--- config.mk ---
export PLATFORM = ihp-sg13g2
export DESIGN_NAME = pc_sequencer
export DESIGN_NICKNAME = d
export VERILOG_FILES = /design/src/rtl/pc_seq_pkg.sv /design/src/rtl/pc_incrementer.sv /design/src/rtl/pc_sequencer.sv
export SDC_FILE = /design/constraint.sdc
export NUM_CORES = 1
export LEC_CHECK = 0
export BUFFER_PORTS_ARGS = -buffer_cell sg13g2_buf_2
export CORE_UTILIZATION = 49
export DETAILED_ROUTE_END_ITERATION = 10
export PLACE_DENSITY = 0.78
export SETUP_SLACK_MARGIN = 0.05
export SLEW_MARGIN = 20
export SYNTH_ARGS = -nofsm -noshare
export SYNTH_HDL_FRONTEND = slang
export SYNTH_HIERARCHICAL = 1
export SYNTH_SLANG_ARGS = --single-unit
--- constraint.sdc ---
create_clock -name clock -period 1.3 [get_ports clock]
set_clock_uncertainty 0.05 [all_clocks]
set_input_delay 0 -clock clock [delete_from_list [all_inputs] [get_ports clock]]
set_output_delay 0 -clock clock [all_outputs]
set_load 0.02 [all_outputs]
--- src/rtl/pc_seq_pkg.sv ---
// Shared types and constants for the program-counter sequencer.
// The optional misaligned-redirect trap is enabled by defining MISALIGN_TRAP_EN.
package pc_seq_pkg;

  // Fetch sequencer state encoding
  typedef enum logic [1:0] {
    ST_BOOT  = 2'd0,
    ST_FETCH = 2'd1,
    ST_HOLD  = 2'd2
  } state_e;

  localparam int unsigned INSTR_BYTES      = 4;
  localparam logic [31:0] DEF_RESET_VECTOR = 32'h0000_0000;
  localparam logic [31:0] DEF_TRAP_VECTOR  = 32'h0000_0100;

  // A redirect target is misaligned when it is not on a 4-byte boundary
  function automatic logic is_misaligned(input logic [1:0] lsb);
    return (lsb != 2'b00);
  endfunction

endpackage

--- src/rtl/pc_incrementer.sv ---
// Sequential next-PC adder: pc + INSTR_BYTES, wrapping modulo 2^XLEN.
module pc_incrementer
  import pc_seq_pkg::*;
#(
  parameter int unsigned XLEN = 32
) (
  input  logic [XLEN-1:0] pc_i,
  output logic [XLEN-1:0] pc_next_o
);

  // Carry out of the top bit is dropped so 0xFFFF_FFFC rolls over to 0
  assign pc_next_o = pc_i + XLEN'(INSTR_BYTES);

endmodule

--- src/rtl/pc_sequencer.sv ---
// Program counter and instruction-fetch sequencer.
// Owns the PC, runs the imem request handshake and presents {pc, instr, valid} to decode.
// Define MISALIGN_TRAP_EN to redirect misaligned targets to TRAP_VECTOR and pulse fetch_fault.
//
//  state    | meaning
//  ---------+------------------------------------------------------------
//  ST_BOOT  | one idle cycle after reset release
//  ST_FETCH | imem_req high at pc; waits for imem_ready, absorbs redirects
//  ST_HOLD  | instruction presented to decode; waits for !stall or redirect
module pc_sequencer
  import pc_seq_pkg::*;
#(
  parameter int unsigned     XLEN         = 32,
  parameter logic [XLEN-1:0] RESET_VECTOR = XLEN'(DEF_RESET_VECTOR),
  parameter logic [XLEN-1:0] TRAP_VECTOR  = XLEN'(DEF_TRAP_VECTOR)
) (
  input  logic            clock,
  input  logic            reset_n,
  input  logic            stall,
  input  logic            redirect_valid,
  input  logic [XLEN-1:0] redirect_target,
  output logic            imem_req,
  output logic [XLEN-1:0] imem_addr,
  input  logic            imem_ready,
  input  logic [31:0]     imem_rdata,
  output logic [XLEN-1:0] if_pc,
  output logic [31:0]     if_instr,
  output logic            if_valid,
  output logic            fetch_fault
);

  state_e          state_q;
  logic [XLEN-1:0] pc_q;
  logic            imem_req_q;
  logic [XLEN-1:0] if_pc_q;
  logic [31:0]     if_instr_q;
  logic            if_valid_q;
  logic            fetch_fault_q;
  logic            redirect_pend_q;
  logic [XLEN-1:0] redirect_tgt_q;

  logic [XLEN-1:0] pc_plus4;
  logic [XLEN-1:0] redir_raw;
  logic [XLEN-1:0] redir_pc_d;
  logic            trap_d;
  logic            redir_now;

  pc_incrementer #(.XLEN(XLEN)) u_inc (
    .pc_i      (pc_q),
    .pc_next_o (pc_plus4)
  );

  // A redirect in this cycle overrides any older pending one (latest wins)
  assign redir_raw = redirect_valid ? redirect_target : redirect_tgt_q;
  assign redir_now = redirect_valid | redirect_pend_q;

  // Resolve the PC a redirect actually loads, applying the alignment trap when enabled
  always_comb begin
    redir_pc_d = redir_raw;
    trap_d     = 1'b0;
`ifdef MISALIGN_TRAP_EN
    if (is_misaligned(redir_raw[1:0])) begin
      redir_pc_d = TRAP_VECTOR;
      trap_d     = 1'b1;
    end
`endif
  end

  // Fetch FSM with all outputs registered
  always_ff @(posedge clock or negedge reset_n) begin
    if (!reset_n) begin
      state_q         <= ST_BOOT;
      pc_q            <= RESET_VECTOR;
      imem_req_q      <= 1'b0;
      if_pc_q         <= '0;
      if_instr_q      <= '0;
      if_valid_q      <= 1'b0;
      fetch_fault_q   <= 1'b0;
      redirect_pend_q <= 1'b0;
      redirect_tgt_q  <= '0;
    end else begin
      fetch_fault_q <= 1'b0;
      case (state_q)
        ST_BOOT: begin
          state_q    <= ST_FETCH;
          imem_req_q <= 1'b1;
        end
        ST_FETCH: begin
          if (imem_ready) begin
            if (redir_now) begin
              // Returned word belongs to the abandoned path; reissue at the new PC
              pc_q            <= redir_pc_d;
              fetch_fault_q   <= trap_d;
              redirect_pend_q <= 1'b0;
            end else begin
              if_instr_q <= imem_rdata;
              if_pc_q    <= pc_q;
              if_valid_q <= 1'b1;
              imem_req_q <= 1'b0;
              state_q    <= ST_HOLD;
            end
          end else if (redirect_valid) begin
            // Request must stay stable at the old address until memory completes it
            redirect_pend_q <= 1'b1;
            redirect_tgt_q  <= redirect_target;
          end
        end
        ST_HOLD: begin
          if (redirect_valid) begin
            if_valid_q    <= 1'b0;
            pc_q          <= redir_pc_d;
            fetch_fault_q <= trap_d;
            imem_req_q    <= 1'b1;
            state_q       <= ST_FETCH;
          end else if (!stall) begin
            if_valid_q <= 1'b0;
            pc_q       <= pc_plus4;
            imem_req_q <= 1'b1;
            state_q    <= ST_FETCH;
          end
        end
        default: begin
          state_q    <= ST_BOOT;
          imem_req_q <= 1'b0;
          if_valid_q <= 1'b0;
        end
      endcase
    end
  end

  assign imem_req    = imem_req_q;
  assign imem_addr   = pc_q;
  assign if_pc       = if_pc_q;
  assign if_instr    = if_instr_q;
  assign if_valid    = if_valid_q;
  assign fetch_fault = fetch_fault_q;

endmodule

==> reports/results.ini, run 1 <==
[outcome]
outcome=finished with violations
violations=fanout limit, setup timing

[layout]
n_antenna_cell=0
final_cell_count_no_fill=856
num-fill-cells=892
drive_gt1_share_pct=35.40
seq_area_sq_um=6496
nets=919
multi_input_area_sq_um=4643
finish.utilization_pct=73.32
area_delta_synth_final_pct=46.35

[critical_path]
cp_top_family=simple AND/OR/NAND/NOR gates
worstPathRequired_ns=1.51
crit_chain=nand4_1 > buf_2 > or4_1 > buf_8 > buf_1 > nor3_2 > xnor2_1 > mux2_1 > mux2_1 > mux2_1
critical_path.startpoint=imem_addr[16]
start_kind=flip-flop
crit_fanout=8
arrival_ns=1.74
cp_common_cell=mux2_1
reg2reg_from=imem_addr[16]
path_buf_inv=3
max_stage_delay_ns=0.25
end_kind=flip-flop
criticalPathCategory=flip-flop to flip-flop
cpMaxStageDelayCell=or4_1

[die]
initial_utilization_pct=50.09
die_area_sq_um=35660
rows=40
coreArea_sq_um=23150
taps=0
fp.dieH_um=188.8
die_w_um=188.8
io_pins=168

[logic_synthesis]
yosysTopAreaCellShare_pct=55.76
synth_fp_nets=523
synthCells=454
ys_seq_area_share_pct=55.76
ys_warn_count=4
synth_area_leaders=dfrbpq_1 (56%), mux2_1 (30%), buf_8 (3.1%)
synth.avg_cell_area_sq_um=25.55
synth_commonest_cells=mux2_1 (192), dfrbpq_1 (132), xnor2_1 (18), buf_8 (15), nand2_1 (13)
synth.most_common_cell=mux2_1
synth_seq_cells=132
synth.distinct_cells=29
synthFlopType=dfrbpq_1
netlist_area_sq_um=11600
yosysTopAreaCell=dfrbpq_1

[place]
placed_cells=701
hpwl_mm=18.39
port_buffers=166
gp_congestion=0.5759

[pwr]
peakVddDrop_mv=7.803
leakagePower_nw=571.9
power_w=0.01997
power_per_cell_area_nw_per_um2=1176

[detailed_routing]
metal2Wirelength_mm=15.62
metal3_length_mm=10.26
vias=4943
ant_nets=0
drt_iter0_drc=280
wl_metal4_um=442
vias_per_cell=5.775
finalWirelength_mm=26.33
wl_per_cell_um=30.75
drc=0
dr.pass1.iters=4

[global_route]
grt.overflow.total=0
grt_pass1_vias=5331
grt_pass1_wl_mm=39.17
grt_max_degree=17
antenna_found_initial=0
gr-usage-all-layers_pct=9.592

[timing]
rsz0062_at_grt=yes
drv_fanout=1
hold_viol=0
setup_violations=26
timing.final.crit_share_pct=117.5
timing.fmax_mhz=654.8
finalMaxSlewViolations=0
worst_slew_pin_slew_ns=0.2498
hold_ws_ns=0.1299
maxSlewHeadroom_pct=90.04
finalCriticalPeriod_ns=1.527
setup_ws_ns=-0.2271

[clock_network]
htreeDepth=5
clkTransAtPathRegs_ns=0.03
clockBufferDepth=3
cts.sinks=132
cts_buffers=49
clk_latency_ns=0.38
tritoncts=done
clockRootBuffer=buf_8

[run]
drv_cap=0

[min_path]
min-delay-start=imem_rdata[26]
hold_path_class=input pin to flip-flop

## layer usage
layer / part of all wire [%] / up-vias / GRT usage (%)
Metal2: 59 / 2334 / 25.90
Metal4: 1.7 / 0 / 0.2254
Metal3: 39 / 70 / 13.69
Metal5: 0 / - / 0
Metal1: - / 2539 / -
## cell families after synthesis
group           count (synthesis)  share of synthesized area [%]
xor+xnor                       29                          3.630
flops                         132                          55.76
compound gates                  8                         0.7037
buf+inv                        38                          5.084
other cells                     1                        0.06258
simple gates                   54                          4.725
mux                           192                          30.04
## cell type report
cell class,instances,share of cell area (%)
tie,1,0.04276
clock buffer,53,9.033
timing repair buffer,374,24.81
multi-input combinational,283,27.35
inverter,9,0.3634
sequential,132,38.27
clock inverter,4,0.1283
## flip-flops by register name, indices dropped and copies added, names as in the netlist
register,flops
if_instr,32
if_pc,32
if_valid,1
imem_addr,32
redirect_pend_q,1
redirect_tgt_q,32
state_q,2
## what timing repair did
item	CTS	global route
setup buffers	6	22
hold buffers	70	0
pin swaps	5	2
gates resized for setup	16	30
endpoints found under the setup margin	47	69
endpoints found under the hold margin	108	0
gates cloned	0	0
## cell usage in the layout (no fill, tap or decap), drive strengths merged
cell	synthesis	final
buf	29	357
mux2	192	192
dfrbpq	132	132
dlygate4sd3	0	70
xnor2	18	18
inv	9	13
nand2	13	13
xor2	11	11
nand3	9	9
nor4	8	8
nand4	8	8
nor2	5	5
nor3	4	4
a21oi	3	3
nor2b	3	3
o21ai	2	2
a21o	2	2
and3	1	1
a22oi	1	1
tielo	1	1
and4	1	1
or4	1	1
and2	1	1
## power breakdown
group	internal, W	switching (W)	total, W
registers	0.00814	0.000687	0.00883
clock network	0.00369	0.00152	0.00520
logic	0.00308	0.00285	0.00594
total	0.0149	0.00506	0.0200
## worst reg2reg max path: cells and delay by family (launching register included)
kind	cells	stage delay (ns)
and+or+nand+nor	3	0.45
muxes	3	0.36
xor gates and xnor gates	1	0.09
buffers and inverters	3	0.30
DFF	1	0.18
## per-stage QoR
step	worst slack, ns	instance area, sq um	TNS [ns]
4_1_cts	-0.1863	16530	-2.805
3_5_place_dp	-0.1846	13680	-2.502
5_1_grt	-0.2923	16970	-5.845
6_report	-0.2271	16970	-3.544
3_3_place_gp	-0.1537	13680	-2.357
2_1_floorplan	-0.1500	11690	-1.977
## final timing paths
kind                                      endpoint  slack (ns)  cells after the start
min in group asynchronous       redirect_tgt_q[22]        0.19                      2
worst max register to register       imem_addr[27]       -0.23                     10
worst max-delay path                 imem_addr[27]       -0.23                     10
worst min-delay path                  if_instr[26]        0.13                      3
max in group asynchronous            imem_addr[25]        0.40                      4
worst min register to register            if_valid        0.26                      1
Power figures use the tool's default switching activity.
==> run 2, diff against run 1 <==
--- a/config.mk
+++ b/config.mk
@@ -10,6 +10,7 @@
 export DETAILED_ROUTE_END_ITERATION = 10
 export PLACE_DENSITY = 0.78
 export SETUP_SLACK_MARGIN = 0.05
+export SKIP_CTS_REPAIR_TIMING = 1
 export SLEW_MARGIN = 20
 export SYNTH_ARGS = -nofsm -noshare
 export SYNTH_HDL_FRONTEND = slang
==> run 2 against run 1 <==
Compared with the run above: the run still ends with fanout limit, setup timing unresolved; count of clock-buffer cells in the layout is the same; sequential share of layout area rose by 0.81 points; first-iteration DRC count shrank 7.1%; critical path depth stayed put; largest power group unchanged; highest routed layer is now Metal5.
==> reports/results.ini, run 2 (synthesized netlist as in run 1, its figures left out) <==
[clock_network]
htreeDepth=5
clk_latency_ns=0.37
cts_buffers=49
clkTransAtPathRegs_ns=0.03
clockRootBuffer=buf_8
clockBufferDepth=3
tritoncts=done
cts.sinks=132

[global_route]
grt.overflow.total=0
antenna_found_initial=0
grt_max_degree=17
grt_pass1_wl_mm=36.41
grt_pass1_vias=4966
gr-usage-all-layers_pct=8.933

[critical_path]
criticalPathCategory=flip-flop to flip-flop
end_kind=flip-flop
start_kind=flip-flop
crit_fanout=8
arrival_ns=1.69
cp_top_family=simple AND/OR/NAND/NOR gates
max_stage_delay_ns=0.25
path_buf_inv=3
crit_chain=nand4_1 > buf_2 > or4_1 > buf_8 > buf_1 > nor2_2 > xnor2_1 > mux2_1 > mux2_1 > mux2_1
cpMaxStageDelayCell=or4_1
r2r_end=imem_addr[23]
worstPathRequired_ns=1.49
critical_path.startpoint=imem_addr[16]
cp_common_cell=mux2_1
reg2reg_from=imem_addr[16]
r2r_cells=10
rrSetupSlack_ns=-0.21

[detailed_routing]
vias_per_cell=5.784
drc=0
vias=4853
ant_nets=0
drt_iter0_drc=260
metal3_length_mm=10.18
finalWirelength_mm=25.65
wl_per_cell_um=30.57
wl_metal4_um=391
metal2Wirelength_mm=15.06
dr.pass1.iters=4

[timing]
finalMaxSlewViolations=0
setup_ws_ns=-0.2084
hold_viol=0
timing.final.crit_share_pct=116.0
worst_slew_pin_slew_ns=0.2444
rsz0062_at_grt=yes
timing.fmax_mhz=663.0
setup_violations=24
finalCriticalPeriod_ns=1.508
drv_fanout=1
final.setup.tns_ns=-3.162
maxSlewHeadroom_pct=90.25

[pwr]
power_w=0.01979
peakVddDrop_mv=9.082
power_per_cell_area_nw_per_um2=1191
leakagePower_nw=587.5

[layout]
multi_input_area_sq_um=4639
num-fill-cells=904
area_delta_synth_final_pct=43.29
seq_area_sq_um=6494
nets=902
n_antenna_cell=0
drive_gt1_share_pct=35.28
final_cell_mix=mux2_1 (192), buf_2 (188), dfrbpq_1 (117), buf_1 (83), dlygate4sd3_1 (70)
final_cell_count_no_fill=839
final_common_cell=mux2_1

[min_path]
hold_path_class=input pin to flip-flop
whs_path_depth=3
min_to=if_instr[8]
min-delay-start=imem_rdata[8]

[place]
placed_cells=701
gp_congestion=0.5759
port_buffers=166
hpwl_mm=18.39

[outcome]
outcome=finished with violations
violations=fanout limit, setup timing

[die]
rows=40
taps=0
initial_utilization_pct=50.09
fp.dieH_um=188.8
die_w_um=188.8
coreArea_sq_um=23150
die_area_sq_um=35660
io_pins=168

[run]
drv_cap=0

run 2: cell types whose count changed in the layout (fill, tap and decap cells not counted):
cell / delta
nand2_1: +1
buf_2: +1
dfrbpq_2: -1
nand2_2: -1
buf_16: -6
buf_1: -12
dfrbpq_1: +1
run 2: power by group:
part | total (W) | internal, W | switching (W)
clock network | 0.00519 | 0.00368 | 0.00150
registers | 0.00882 | 0.00814 | 0.000681
logic | 0.00579 | 0.00297 | 0.00281
run 2: per-layer routing:
metal | up-vias | global-route usage [%] | part of all wire, %
Metal2 | 2274 | 23.79 | 59
Metal3 | 75 | 13.16 | 40
Metal1 | 2502 | - | -
Metal5 | - | 0 | 0.051
Metal4 | 2 | 0 | 1.5
run 2: tightest hold or removal path, cell delays in order:
cell and delay, ns:
dlygate4sd3_1 0.35, buf_2 0.07, mux2_1 0.08
run 2: per-stage QoR:
step	hold slack [ns]	util [%]	worst slack, ns	cell area [sq um]
5_1_grt	0.1071	71.78	-0.2988	16620
3_3_place_gp	0.1254	59.08	-0.1537	13680
4_1_cts	-0.2541	65.80	-0.1870	15230
3_5_place_dp	0.1358	59.08	-0.1846	13680
6_report	0.1391	71.78	-0.2084	16620
2_1_floorplan	0.02163	-	-0.1500	11690
run 2: worst max path at each step:
stage / cells after the start / to / slack (ns)
after floorplan: 8 / imem_addr[28] / -0.15
after global placement: 9 / imem_addr[21] / -0.15
after detailed placement: 9 / imem_addr[30] / -0.18
after CTS: 9 / imem_addr[24] / -0.19
after global routing: 9 / imem_addr[16] / -0.30
final: 10 / imem_addr[23] / -0.21
run 2: layout make-up:
type / count / area share (%)
clock buffer: 53 / 9.226
clock inverter: 4 / 0.1310
inverter: 9 / 0.3712
multi-input combinational: 283 / 27.92
sequential: 132 / 39.08
tie: 1 / 0.04367
timing repair buffer: 357 / 23.23
==> run 3, diff against run 2 <==
--- a/config.mk
+++ b/config.mk
@@ -5,8 +5,10 @@
 export SDC_FILE = /design/constraint.sdc
 export NUM_CORES = 1
 export LEC_CHECK = 0
+export ABC_AREA = 1
 export BUFFER_PORTS_ARGS = -buffer_cell sg13g2_buf_2
-export CORE_UTILIZATION = 49
+export CORE_ASPECT_RATIO = 0.5
+export CORE_UTILIZATION = 50
 export DETAILED_ROUTE_END_ITERATION = 10
 export PLACE_DENSITY = 0.78
 export SETUP_SLACK_MARGIN = 0.05
==> run 3 against run 2 <==
Compared with the run above: the run still ends with fanout limit, setup timing unresolved; first-iteration DRC count is 33% higher; flip-flop and latch count stayed put; clock power hardly changed; global-route usage hardly changed.
==> reports/results.ini, run 3 <==
[logic_synthesis]
ys_warn_count=4
synth_area_leaders=dfrbpq_1 (51%), nand2_1 (24%), o21ai_1 (7.2%)
synth.most_common_cell=nand2_1
synthCells=906
netlist_area_sq_um=12800
ys_seq_area_share_pct=50.53
synth.avg_cell_area_sq_um=14.12
yosysTopAreaCell=dfrbpq_1
yosysTopAreaCellShare_pct=50.53
synth_fp_nets=975
synth_commonest_cells=nand2_1 (426), dfrbpq_1 (132), inv_1 (116), o21ai_1 (102), buf_8 (19)
synth_seq_cells=132
synth.distinct_cells=24
synthFlopType=dfrbpq_1

[die]
rows=29
io_pins=168
die_area_sq_um=38700
coreArea_sq_um=24730
taps=0
initial_utilization_pct=51.75
fp.dieH_um=148.1
die_w_um=261.2

[outcome]
outcome=finished with violations
violations=fanout limit, setup timing

[critical_path]
cp_top_family=simple AND/OR/NAND/NOR gates
start_kind=flip-flop
criticalPathCategory=flip-flop to flip-flop
r2r_end=imem_addr[30]
cp_common_cell=nand2_1
cpMaxStageDelayCell=nor3_2
reg2reg_from=imem_addr[3]
max_stage_delay_ns=0.23
path_buf_inv=0
worstPathRequired_ns=1.49
crit_fanout=7
arrival_ns=2.58
end_kind=flip-flop
r2r_cells=19
crit_chain=nand2_2 > nor3_2 > nand4_1 > nor3_2 > nand4_1 > nor3_2 > nand4_1 > nor3_2 > nand4_1 > nor3_2 > nand3_1 > nand2_1 > nand2_1 > nand2_1 > nand2_1 > nand2_1 > nand2_1 > nand2_1 > nand2_1
rrSetupSlack_ns=-1.09

[timing]
setup_violations=22
maxSlewHeadroom_pct=90.04
setup_ws_ns=-1.086
finalCriticalPeriod_ns=2.386
timing.fmax_mhz=419.1
hold_viol=0
rsz0062_at_grt=yes
hold_ws_ns=0.1407
worst_slew_pin_slew_ns=0.2498
finalMaxSlewViolations=0
drv_fanout=1
timing.final.crit_share_pct=183.5

[place]
port_buffers=166
gp_congestion=0.5064
placed_cells=1169
hpwl_mm=20.56
placed_area_sq_um=14670

[global_route]
grt.overflow.total=0
grt_pass1_wl_mm=41.49
grt_pass1_vias=6469
gr-usage-all-layers_pct=8.939
grt_max_degree=17
antenna_found_initial=0

[clock_network]
htreeDepth=5
clk_latency_ns=0.36
cts_buffers=49
clockRootBuffer=buf_8
tritoncts=done
clockBufferDepth=3
cts.sinks=132
clkTransAtPathRegs_ns=0.02

[detailed_routing]
drt_iter0_drc=345
vias=6748
wl_metal4_um=696
wl_per_cell_um=21.54
highest_layer=Metal4
ant_nets=0
finalWirelength_mm=27.98
vias_per_cell=5.195
metal3_length_mm=10.77
drc=0
dr.pass1.iters=4
metal2Wirelength_mm=16.52

[layout]
final_common_cell=nand2_1
final_cell_mix=nand2_1 (422), buf_2 (187), dfrbpq_1 (128), buf_1 (125), inv_1 (120)
n_antenna_cell=0
fin_area_sq_um=17440
nets=1364
area_delta_synth_final_pct=36.27
drive_gt1_share_pct=21.79
final_cell_count_no_fill=1299

[min_path]
min_to=if_instr[26]
whs_path_depth=4
min-delay-start=imem_rdata[26]
hold_path_class=input pin to flip-flop

[pwr]
peakVddDrop_mv=35.08
power_per_cell_area_nw_per_um2=1117
leakagePower_nw=604.8

[run]
drv_cap=0

-- run 3: worst max-delay path by stage --
| stage | startpoint | endpoint | slack [ns] | depth (start not counted) |
|---|---|---|---|---|
| floorplan | imem_addr[2] | imem_addr[30] | -1.30 | 19 |
| global placement | imem_addr[3] | imem_addr[30] | -0.91 | 19 |
| detailed placement | imem_addr[3] | imem_addr[30] | -1.03 | 19 |
| CTS | imem_addr[3] | imem_addr[30] | -1.09 | 19 |
| global route | imem_addr[3] | imem_addr[29] | -1.28 | 18 |
| finish | imem_addr[3] | imem_addr[30] | -1.09 | 19 |
-- run 3: cell type report --
class / instances / area, sq um
clock buffer: 51 / 1519
clock inverter: 4 / 21.77
fill: 1132 / 7292
inverter: 119 / 656.8
multi-input combinational: 604 / 4895
sequential: 132 / 6474
tie: 1 / 7.258
timing repair buffer: 388 / 3865
-- run 3: layer usage --
metal	vias up	global-route usage (%)
Metal2	3015	23.72
Metal4	0	0
Metal5	-	0
Metal1	3619	-
Metal3	114	13.32
-- run 3: where the power goes --
part           total, W  internal, W  switching (W)
sequential      0.00886      0.00818       0.000683
combinational   0.00547      0.00219        0.00327
clock           0.00516      0.00367        0.00149
total            0.0195       0.0140        0.00545
-- run 3: tightest hold or removal path: cells and delay by family --
kind / cells / cell delay [ns]
compound gates: 1 / 0.05
buf+inv: 3 / 0.46
-- run 3: through the flow --
stage               setup slack [ns]  util [%]  setup TNS [ns]  total power, W
floorplan                     -1.303         -          -15.83         0.01209
detailed placement            -1.033     59.31          -12.91         0.01409
global placement             -0.9064     59.31          -11.02         0.01390
global route                  -1.284     70.51          -17.55         0.02048
CTS                           -1.089     65.54          -14.07         0.01929
finish                        -1.086     70.51          -13.53         0.01948
-- run 3: kinds of logic (layout without fill, tap and decap cells) --
kind of cell | count (synthesis) | count (layout) | synth area share, %
simple gates | 478 | 478 | 28.40
buf+inv | 169 | 562 | 11.39
flops | 132 | 132 | 50.53
xor+xnor | 16 | 16 | 1.815
compound gates | 110 | 110 | 7.812
other cells | 1 | 1 | 0.05671
